File: config.mk
export PLATFORM = asap7
export DESIGN_NAME = bus_router_1to4
export DESIGN_NICKNAME = d
export VERILOG_FILES = /design/src/rtl/bus_router_1to4.sv
export SDC_FILE = /design/constraint.sdc
export NUM_CORES = 1
export LEC_CHECK = 0
export ABC_AREA = 0
export ABC_CLOCK_PERIOD_IN_PS = 445
export BUFFER_PORTS_ARGS = -buffer_cell BUFx2_ASAP7_75t_R
export CAP_MARGIN = 10
export CORE_UTILIZATION = 25
export CORNER = WC
export CTS_CLUSTER_DIAMETER = 5
export DETAILED_ROUTE_END_ITERATION = 10
export SYNTH_ARGS = -nofsm -noshare
export SYNTH_HDL_FRONTEND = slang
export SYNTH_SLANG_ARGS = --single-unit
File: constraint.sdc
# times in ps, capacitances in fF
create_clock -name clk -period 445 [get_ports clk]
set_clock_uncertainty 5 [all_clocks]
set_input_delay 44.5 -clock clk [delete_from_list [all_inputs] [get_ports clk]]
set_output_delay 44.5 -clock clk [all_outputs]
set_load 2 [all_outputs]
File: src/rtl/bus_router_1to4.sv
// One-master to four-slave address router with registered slave select,
// decode/timeout error responses and sticky error bookkeeping.
//
// state | meaning
// IDLE  | decode cycle; no slave driven
// FWD   | request forwarded to slave sel, timer counting hold-off cycles
// DERR  | error response for an unmapped address
// TOUT  | error response for a slave that held off ready too long
module bus_router_1to4 #(
    parameter logic [31:0] S0_BASE  = 32'h0000_0000,
    parameter logic [31:0] S0_MASK  = 32'hF000_0000,
    parameter logic [31:0] S1_BASE  = 32'h1000_0000,
    parameter logic [31:0] S1_MASK  = 32'hF000_0000,
    parameter logic [31:0] S2_BASE  = 32'h2000_0000,
    parameter logic [31:0] S2_MASK  = 32'hF000_0000,
    parameter logic [31:0] S3_BASE  = 32'h8000_0000,
    parameter logic [31:0] S3_MASK  = 32'h8000_0000,
    parameter logic [15:0] TIMEOUT  = 16'd255,
    parameter logic [31:0] ERR_DATA = 32'hDEAD_BEEF
) (
    input  logic         clk,
    input  logic         resetn,
    input  logic         m_valid,
    output logic         m_ready,
    input  logic [31:0]  m_addr,
    output logic [31:0]  m_rdata,
    input  logic [31:0]  m_wdata,
    input  logic [3:0]   m_wstrb,
    output logic [3:0]   s_valid,
    input  logic [3:0]   s_ready,
    output logic [31:0]  s_addr,
    output logic [31:0]  s_wdata,
    output logic [3:0]   s_wstrb,
    input  logic [127:0] s_rdata,
    output logic         err_decode,
    output logic         err_timeout,
    output logic [7:0]   err_count,
    output logic [31:0]  last_err_addr
);

    typedef enum logic [1:0] {
        IDLE = 2'd0,
        FWD  = 2'd1,
        DERR = 2'd2,
        TOUT = 2'd3
    } state_t;

    state_t      state;
    state_t      state_nxt;
    logic [1:0]  sel;
    logic [15:0] timer;
    logic        hit;
    logic [1:0]  hit_idx;
    logic        sel_ready;
    logic [31:0] sel_rdata;
    logic        tout_hit;
    logic        err_enter;

    assign s_addr  = m_addr;
    assign s_wdata = m_wdata;
    assign s_wstrb = m_wstrb;

    // Checked highest index first so the lowest matching window wins.
    always_comb begin
        hit     = 1'b0;
        hit_idx = 2'd0;
        if ((m_addr & S3_MASK) == S3_BASE) begin hit = 1'b1; hit_idx = 2'd3; end
        if ((m_addr & S2_MASK) == S2_BASE) begin hit = 1'b1; hit_idx = 2'd2; end
        if ((m_addr & S1_MASK) == S1_BASE) begin hit = 1'b1; hit_idx = 2'd1; end
        if ((m_addr & S0_MASK) == S0_BASE) begin hit = 1'b1; hit_idx = 2'd0; end
    end

    assign sel_ready = s_ready[sel];
    assign sel_rdata = s_rdata[{sel, 5'd0} +: 32];
    assign tout_hit  = (TIMEOUT != 16'd0) && (timer == TIMEOUT - 16'd1);
    assign err_enter = (state_nxt == DERR) || (state_nxt == TOUT);

    always_ff @(posedge clk) begin
        if (!resetn) state <= IDLE;
        else         state <= state_nxt;
    end

    always_comb begin
        state_nxt = state;
        case (state)
            IDLE: if (m_valid) state_nxt = hit ? FWD : DERR;
            FWD: begin
                if (!m_valid || sel_ready) state_nxt = IDLE;
                else if (tout_hit)         state_nxt = TOUT;
            end
            DERR:    state_nxt = IDLE;
            TOUT:    state_nxt = IDLE;
            default: state_nxt = IDLE;
        endcase
    end

    always_comb begin
        s_valid     = 4'd0;
        m_ready     = 1'b0;
        m_rdata     = 32'd0;
        err_decode  = 1'b0;
        err_timeout = 1'b0;
        case (state)
            FWD: begin
                s_valid[sel] = m_valid;
                m_ready      = sel_ready;
                m_rdata      = sel_rdata;
            end
            DERR: begin
                m_ready    = 1'b1;
                m_rdata    = ERR_DATA;
                err_decode = 1'b1;
            end
            TOUT: begin
                m_ready     = 1'b1;
                m_rdata     = ERR_DATA;
                err_timeout = 1'b1;
            end
            default: ;
        endcase
    end

    always_ff @(posedge clk) begin
        if (!resetn) begin
            sel           <= 2'd0;
            timer         <= 16'd0;
            err_count     <= 8'd0;
            last_err_addr <= 32'd0;
        end else begin
            if (state == IDLE && m_valid && hit) begin
                sel   <= hit_idx;
                timer <= 16'd0;
            end else if (state == FWD && state_nxt == FWD) begin
                timer <= timer + 16'd1;
            end
            if (err_enter) begin
                if (err_count != 8'hFF) err_count <= err_count + 8'd1;
                last_err_addr <= m_addr;
            end
        end
    end

endmodule

# Word-level counts from Yosys, hierarchy flattened
# Cells that the tools add are included.
# totals
ff_bits,60
wordCells,56
# classes
add_sub_neg,2
order_cmp,2
n_eq_ne,10
shift,1
mux,22
bitwise,2
n_reduce_logical,12
# ops
op,n
128-bit by 8-bit variable part select with 32-bit output,1
32-bit case mux with 2 select lines,1
32-bit logical NOT,1
16-bit by 1-bit adder with 16-bit output (second input constant),1
16-bit by 8-bit equality test with 1-bit output (second input constant),1
2-bit 2-to-1 mux,8
8-bit by 1-bit adder with 8-bit output (second input constant),1
2-bit equality test (second input constant),4
1-bit 2-to-1 mux,8
8-bit inequality test (second input constant),1
2-bit case mux with 3 select lines,1
4-bit bitwise AND,1
2-bit by 1-bit equality test with 1-bit output (second input constant),2
4-bit by 1-bit equality test with 1-bit output (second input constant),1
4-bit by 2-bit equality test with 1-bit output (second input constant),1
1-bit logical AND,4
4-bit 2-to-1 mux,1
2-bit OR reduction,2
2-bit by 3-bit less-than comparator with 1-bit output (second input constant),1
1-bit binary-select mux with 2-bit select,1
1-bit demux with 2-bit select,1
2-bit by 1-bit >= comparator with 1-bit output (second input constant),1
2-bit logical NOT,1
1-bit logical OR,2
other kinds (4),4

# Logic depth before layout (Yosys ltp)
# Gate-level depths: netlist of the first run.
# depth
depth_word,10
depth_mapped,9
mapped_depth_nobuf,6

# Worst setup path before layout of the first run
# Ideal clock, no wire load.
# synth_path
path_kind,register to register
from,register timer[0]
to,register err_count[4]
setup_ps,8.2
arrival_time_ps,459.7
path_slack_ps,-27.9
path_stages_with_launch,9
synth_period_minus_slack_ps,472.9
cell_sequence,DFFHQNx1 INVx1 OR4x1 OR4x1 OA21x2 BUFx6f OR3x1 OA211x2 BUFx3
# synth_between
elab_chain_cells,7
# synth_lines
element,line,source
"start, declared",51,logic [15:0] timer;
"start signal, assigned",134,timer <= timer + 16'd1;
16-bit by 8-bit equality test with 1-bit output (*),75,assign tout_hit = (TIMEOUT != 16'd0) && (timer == TIMEOUT - 16'd1);
2-bit 2-to-1 mux (*),89,else if (tout_hit) state_nxt = TOUT;
2-bit 2-to-1 mux (*),88,if (!m_valid || sel_ready) state_nxt = IDLE;
2-bit case mux with 3 select lines (*),85,case (state)
2-bit equality test,76,assign err_enter = (state_nxt == DERR) || (state_nxt == TOUT);
1-bit logical OR (*),76,
2-bit AND reduction (no source line) (*),-,
"end signal, assigned",137,if (err_count != 8'hFF) err_count <= err_count + 8'd1;
"end, declared",37,"output logic [7:0] err_count,"
# Every way passes the cells marked *; elsewhere a longest branch is shown, timed or not.
# A chain may end at the register's enable or synchronous reset.

# Final worst setup path of the first run
# layout_path
from,register sel[1]
to,output port m_rdata[31]
# layout_between
elab_chain_cells,2
# layout_lines
element,line,source
"start, declared",50,logic [1:0] sel;
"start signal, assigned",131,sel <= hit_idx;
128-bit by 8-bit variable part select with 32-bit output,74,"assign sel_rdata = s_rdata[{sel, 5'd0} +: 32];"
32-bit case mux with 2 select lines,103,case (state)
"end, declared",26,"output logic [31:0] m_rdata,"
# Every way passes these cells.

==> results of run 1 <==
==> sequential cells by signal (all words and copies together) (netlist names) <==
| name | cells |
|---|---|
| sel | 2 |
| last_err_addr | 32 |
| state | 2 |
| err_count | 8 |
| timer | 16 |
==> worst max path at each step <==
| stage | from | end | slack, ps | cells past startpoint |
|---|---|---|---|---|
| 2_1_floorplan | timer[8] | err_count[4] | -21 | 8 |
| 3_3_place_gp | sel[0] | m_rdata[30] | 7 | 5 |
| 3_5_place_dp | timer[2] | last_err_addr[3] | 3 | 6 |
| 4_1_cts | sel[1] | m_rdata[28] | -73 | 7 |
| 5_1_grt | sel[1] | m_rdata[31] | -88 | 8 |
| 6_report | sel[1] | m_rdata[31] | -76 | 8 |
==> layout by cell type (no fill, tap or decap) <==
cell type / Yosys / layout
OR4x1: 12 / 12
AO21x1: 69 / 69
AND2x2: 53 / 26
BUFx12f: 0 / 8
BUFx10: 0 / 1
AND3x1: 18 / 16
BUFx6f: 1 / 23
OAI21x1: 11 / 11
INVx3: 0 / 3
INVx1: 59 / 58
AND5x1: 1 / 1
AOI21x1: 2 / 2
NAND3x1: 1 / 1
AND4x1: 4 / 4
BUFx2: 117 / 282
NOR2x1: 8 / 8
AO31x2: 1 / 1
DFFHQNx2: 0 / 2
BUFx4f: 0 / 3
BUFx3: 36 / 47
AND2x6: 0 / 1
AO222x2: 23 / 23
AND3x4: 0 / 2
AND2x4: 0 / 27
OR3x1: 10 / 10
OA211x2: 51 / 51
OA22x2: 1 / 1
OR2x2: 43 / 43
XOR2x2: 3 / 3
INVx5: 0 / 1
NAND2x2: 0 / 2
BUFx4: 0 / 9
OA21x2: 6 / 6
OR5x1: 1 / 1
NAND2x1: 12 / 10
INVx2: 1 / 1
XNOR2x2: 2 / 2
DFFHQNx1: 60 / 58
==> what timing repair did <==
item | CTS | global route
resized for setup | 64 | 62
setup endpoints to repair | 53 | 82
pin swaps | 13 | 60
setup buffers | 11 | 8
cloned | 6 | 3
==> through the flow <==
step           power (uW)   util  std cells  hold slack (ps)
2_1_floorplan         228      -        606             61.5
5_1_grt               377  0.355        947             22.3
6_report              366  0.355        947             28.7
3_5_place_dp          258  0.321        904             84.0
4_1_cts               358  0.340        937             27.3
3_3_place_gp          258  0.321        904             84.0
==> cell families after synthesis <==
| logic type | after synthesis | synth area share |
|---|---|---|
| xor+xnor | 5 | 0.0122 |
| flops | 60 | 0.265 |
| simple gates | 163 | 0.222 |
| compound gates | 164 | 0.281 |
| buf+inv | 214 | 0.219 |
==> metal layers <==
metal  vias up  GRT usage
M7           -          0
M6           0    0.00209
M5          20     0.0211
M4         117     0.0460
M3         468      0.129
M2        3075      0.154
M1        2397          -
==> power groups by stage <==
stage / clock [uW] / combinational (uW) / sequential, uW
finish: 92.1 / 139 / 135
global route: 98.3 / 145 / 135
CTS: 93.8 / 129 / 135
detailed placement: 0 / 119 / 140
global placement: 0 / 119 / 139
floorplan: 0 / 89.3 / 139
==> worst max-delay path: stages, from the launching register on <==
cell      delay (ps)
DFFHQNx2         104
BUFx6f            37
BUFx12f           28
BUFx12f           27
AND2x4            26
AO21x1            31
AO222x2           61
AO21x1            33
BUFx3             31
==> area by class of cell <==
class	count	area, um2
fill	1218	167
multi-input combinational	333	36.0
timing repair buffer	360	30.2
sequential	60	17.5
tap	118	3.44
inverter	60	2.70
clock buffer	13	1.43
clock inverter	3	0.219
==> flow_metrics.env, run 1 <==
export IMPL_rrSetupSlack_ps=-75
export IMPL_worstHoldStart="m_addr[8]"
export IMPL_rr_startpoint="sel[1]"
export IMPL_grt_overflow=0
export IMPL_hold_viol_final=0
export IMPL_slew_violations=0
export IMPL_synth_common_cells="117 x BUFx2, 69 x AO21x1, 60 x DFFHQNx1"
export IMPL_finalSetupTns_ps=-5252
export IMPL_hold_class="in2reg"
export IMPL_synth_async_reset_ratio=0
export IMPL_p_int_uw=261
export IMPL_yosys_top_cells_area="DFFHQNx1 27%, BUFx2 13%, AO21x1 9.2%, OA211x2 9.0%, AND2x2 7.0%"
export IMPL_num_vias=6077
export IMPL_status="finished with violations"
export IMPL_ys_types=27
export IMPL_clock_latency_ps=89
export IMPL_final_area_um2=91.5
export IMPL_slew_limit_headroom=0.521
export IMPL_crit_path_start_kind="flop"
export IMPL_drt_iter0_drc=103
export IMPL_routedWlPerCell_um=2.20
export IMPL_grt_max_degree=47
export IMPL_rr_worst_depth=11
export IMPL_cts_made_buffers=9
export IMPL_seq_area_frac_synth=0.265
export IMPL_initial_utilization=0.255
export IMPL_seqPwrFrac=0.368
export IMPL_syn_inst=606
export IMPL_cts_sinks=60
export IMPL_rows=59
export IMPL_cp_end_kind="output pin"
export IMPL_p_sw_frac=0.284
export IMPL_peakVddDrop_uv=1340
export IMPL_cap_violations=0
export IMPL_crit_fanout=6
export IMPL_grt_usage=0.0711
export IMPL_synth_top_cell_area_share=0.265
export IMPL_dpl_cell_area_um2=82.9
export IMPL_p_comb_frac=0.380
export IMPL_first_global_vias=5838
export IMPL_routed_wl_um=2080
export IMPL_fin_crit_sh=1.17
export IMPL_ys_ff_latch=60
export IMPL_gp_congestion=0.552
export IMPL_yosys_area_top_type="DFFHQNx1"
export IMPL_n_antenna_cell=0
export IMPL_drc=0
export IMPL_wl_m4_um=416
export IMPL_cts_buffer_depth=2
export IMPL_area_growth_pct=38.9
export IMPL_crit_required_ps=396
export IMPL_die_h_um=18.2
export IMPL_die_w_um=18.2
export IMPL_p_leak_uw=1.37
export IMPL_viasPerCell=6.42
export IMPL_tritoncts="built"
export IMPL_wl_m2_um=712
export IMPL_synth_most_common_cell="BUFx2"
export IMPL_dp_hpwl_um=1590
export IMPL_syn_num_nets=809
export IMPL_rsz0062_at_grt="true"
export IMPL_ant_nets=0
export IMPL_clk_pin_slew_worst_paths_ps=32
export IMPL_setup_ws_ps=-75.5
export IMPL_holdPathStages=3
export IMPL_first_pass_iters=4
export IMPL_cts_max_level=3
export IMPL_grt_pass1_wl_um=3010
export IMPL_hold_end="last_err_addr[8]"
export IMPL_p_per_area_mw_per_mm2=4000
export IMPL_root_buffer="BUFx4"
export IMPL_fmax_mhz=1920
export IMPL_failed_checks="negative setup slack"
export IMPL_cts_hold_buffers_added=0
export IMPL_max_slew_worst_pin_slew_ps=153
export IMPL_critPathKind="reg2out"
export IMPL_r2r_end="err_count[4]"
export IMPL_nets=1027
export IMPL_routed_top_layer="M6"
export IMPL_worstPathArrival_ps=471
export IMPL_switchingPower_uw=104
export IMPL_post_place_ws_ps=2.97
export IMPL_synth_area_um2=65.9
export IMPL_avgSynthCellArea_um2=0.109
export IMPL_wl_m3_um=877
export IMPL_io_pins=350
export IMPL_setup_viol=89
export IMPL_drive_gt1_frac=0.685
export IMPL_fin_crit_ps=521
export IMPL_port_buffers=277
export IMPL_core_um2=258
export IMPL_synth_flop_cell="DFFHQNx1"
export IMPL_die_area_um2=333
export IMPL_pwr_share_clk=0.252
export IMPL_ys_warn_count=1
No activity file was read; power rests on OpenSTA's default activity.
==> run 2, diff against run 1 <==
- ABC_AREA: 0 -> 1
==> run 2 against run 1 <==
Compared with the run above: the run still ends with negative setup slack unresolved; die area up 6.0%; combinational power hardly changed; critical path type unchanged; routed wire length rose by 5.9%; critical path depth down 2; power grew 13%; utilization grew 1.4 points; area after synthesis grew 6.7%; worst setup slack improved by 32 ps; final cell count up 4.4%; first-iteration DRC count fell by 36%; via count up 5.0%; sequential cell count unchanged; largest cell class unchanged.
==> flow_metrics.env, run 2 <==
export IMPL_die_area_um2=352
export IMPL_crit_fanout=9
export IMPL_yosys_area_top_type="DFFHQNx1"
export IMPL_nFillCells=1221
export IMPL_core_um2=276
export IMPL_tritoncts="built"
export IMPL_worstHoldStart="m_addr[6]"
export IMPL_rsz0062_at_grt="true"
export IMPL_io_pins=350
export IMPL_first_global_vias=5800
export IMPL_final_common_cell="BUFx2"
export IMPL_cts_sinks=60
export IMPL_wl_m4_um=425
export IMPL_setup_ws_ps=-43.2
export IMPL_n_antenna_cell=0
export IMPL_slowest_stage="DFFHQNx2"
export IMPL_nets=1065
export IMPL_max_slew_worst_pin_slew_ps=152
export IMPL_dp_cells=889
export IMPL_routed_top_layer="M6"
export IMPL_crit_required_ps=396
export IMPL_grt_usage=0.0703
export IMPL_synth_async_reset_ratio=0
export IMPL_cts_buffer_depth=2
export IMPL_slew_limit_headroom=0.526
export IMPL_cts_max_level=3
export IMPL_slowest_delay_ps=121
export IMPL_rows=61
export IMPL_cap_violations=0
export IMPL_avgSynthCellArea_um2=0.125
export IMPL_wl_m2_um=801
export IMPL_synth_most_common_cell="BUFx2"
export IMPL_fin_util=0.369
export IMPL_fin_crit_sh=1.10
export IMPL_p_leak_uw=1.37
export IMPL_worstPathArrival_ps=439
export IMPL_syn_num_nets=766
export IMPL_synth_area_um2=70.3
export IMPL_peakVddDrop_uv=1380
export IMPL_routed_wl_um=2210
export IMPL_finalSetupTns_ps=-2755
export IMPL_failed_checks="negative setup slack"
export IMPL_rr_startpoint="sel[0]"
export IMPL_hold_end="last_err_addr[6]"
export IMPL_drt_iter0_drc=66
export IMPL_regArea_um2=17.5
export IMPL_root_buffer="BUFx4"
export IMPL_p_per_area_mw_per_mm2=4070
export IMPL_die_h_um=18.8
export IMPL_pwr_share_clk=0.327
export IMPL_dp_hpwl_um=1570
export IMPL_synth_flop_cell="DFFHQNx1"
export IMPL_ys_types=31
export IMPL_slew_violations=0
export IMPL_r2r_end="last_err_addr[2]"
export IMPL_drive_gt1_frac=0.542
export IMPL_synth_top_cell_area_share=0.249
export IMPL_instances_no_fill=989
export IMPL_clk_pin_slew_worst_paths_ps=36
export IMPL_port_buffers=277
export IMPL_rrSetupSlack_ps=-43
export IMPL_cts_made_buffers=9
export IMPL_ys_warn_count=1
export IMPL_switchingPower_uw=125
export IMPL_hold_viol_final=0
export IMPL_synth_common_cells="92 x BUFx2, 67 x INVx1, 60 x DFFHQNx1"
export IMPL_hold_class="in2reg"
export IMPL_crit_path_start_kind="flop"
export IMPL_holdPathStages=4
export IMPL_first_pass_iters=4
export IMPL_status="finished with violations"
export IMPL_fmax_mhz=2050
export IMPL_seqPwrFrac=0.333
export IMPL_setup_viol=90
export IMPL_largestRegisters="last_err_addr: 32 flops, timer: 16 flops, err_count: 8 flops"
export IMPL_layout_cells_most_common_list="317 x BUFx2, 65 x INVx1, 57 x DFFHQNx1, 55 x NOR2x1, 37 x OAI21x1"
export IMPL_ant_nets=0
export IMPL_largest_register_ffs=32
export IMPL_die_w_um=18.8
export IMPL_grt_overflow=0
export IMPL_syn_inst=563
export IMPL_p_comb_frac=0.340
export IMPL_cp_end_kind="output pin"
export IMPL_seq_area_frac_synth=0.249
export IMPL_yosys_top_cells_area="DFFHQNx1 25%, BUFx2 9.5%, AOI211x1 8.0%, AO22x1 7.6%, NOR2x1 7.1%"
export IMPL_grt_max_degree=34
export IMPL_clock_latency_ps=92
export IMPL_fin_crit_ps=488
export IMPL_crit_chain="BUFx3 > AND2x4 > BUFx12f > AO22x1 > OA21x2 > BUFx2"
export IMPL_ys_ff_latch=60
export IMPL_critPathKind="reg2out"
export IMPL_num_vias=6383
export IMPL_grt_pass1_wl_um=3080
export IMPL_gp_congestion=0.583
export IMPL_initial_utilization=0.255
export IMPL_p_int_uw=288
export IMPL_viasPerCell=6.45
export IMPL_area_growth_pct=44.7
export IMPL_routedWlPerCell_um=2.23
export IMPL_top_register="last_err_addr"
export IMPL_multi_input_area_um2=41.6
export IMPL_p_sw_frac=0.302
export IMPL_rr_worst_depth=10
export IMPL_wl_m3_um=906
export IMPL_drc=0
-- run 2: worst max-delay path by stage --
stage,from,slack [ps],cells past startpoint,end
3_3_place_gp,sel[0],8,9,timer[4]
2_1_floorplan,timer[0],39,9,timer[11]
3_5_place_dp,sel[0],0.7,9,timer[4]
4_1_cts,sel[0],-48,6,m_rdata[14]
5_1_grt,sel[0],-63,6,m_rdata[27]
6_report,sel[0],-43,6,m_rdata[24]
-- run 2: critical path, delay by kind of cell, from the launching register on --
kind	cells	cell delay (ps)
AOI/OAI and AO/OA	2	77
buffers and inverters	3	111
DFF	1	121
and+or+nand+nor	1	37
-- run 2: final cells by class --
cell class                      instances  area share
Clock buffer                           14      0.0228
Inverter                               73      0.0338
Multi-Input combinational cell        325       0.409
Timing Repair Buffer                  393       0.325
Clock inverter                          2     0.00172
Tap cell                              122      0.0350
Sequential cell                        60       0.172
-- run 2: power groups by stage --
stage,logic [uW],clock network [uW],registers [uW]
floorplan,77.1,0,142
global placement,112,0,143
detailed placement,112,0,143
CTS,128,137,138
global route,147,142,138
finish,141,135,138
-- run 2: timing repair --
action | 4_1_cts | 5_1_grt
hold buffers | 32 | 9
hold endpoints to repair | 32 | 9
cloned | 7 | 10
setup buffers | 7 | 19
resized for setup | 62 | 53
setup endpoints to repair | 42 | 95
pin swaps | 4 | 5
-- run 2: cells by family after synthesis --
group	share of synthesized area
xor+xnor	0.0182
flops	0.249
compound gates	0.363
buf+inv	0.168
simple gates	0.202
-- run 2: routing by layer --
layer | global-route usage | vias up
M1 | - | 2453
M2 | 0.154 | 3216
M3 | 0.123 | 562
M4 | 0.0486 | 136
M5 | 0.0224 | 16
M6 | 0.00125 | 0
M7 | 0 | -
-- run 2: metrics by stage --
stage                     worst slack [ps]  total power, uW  cell area [um2]  hold slack (ps)
after CTS                            -47.6              403             96.6            0.388
after global routing                 -63.2              427              102            0.642
final                                -43.2              414              102             6.13
after global placement                7.53              255             88.7             80.6
after floorplan                       38.9              219             70.3             51.7
after detailed placement             0.726              255             88.7             79.7
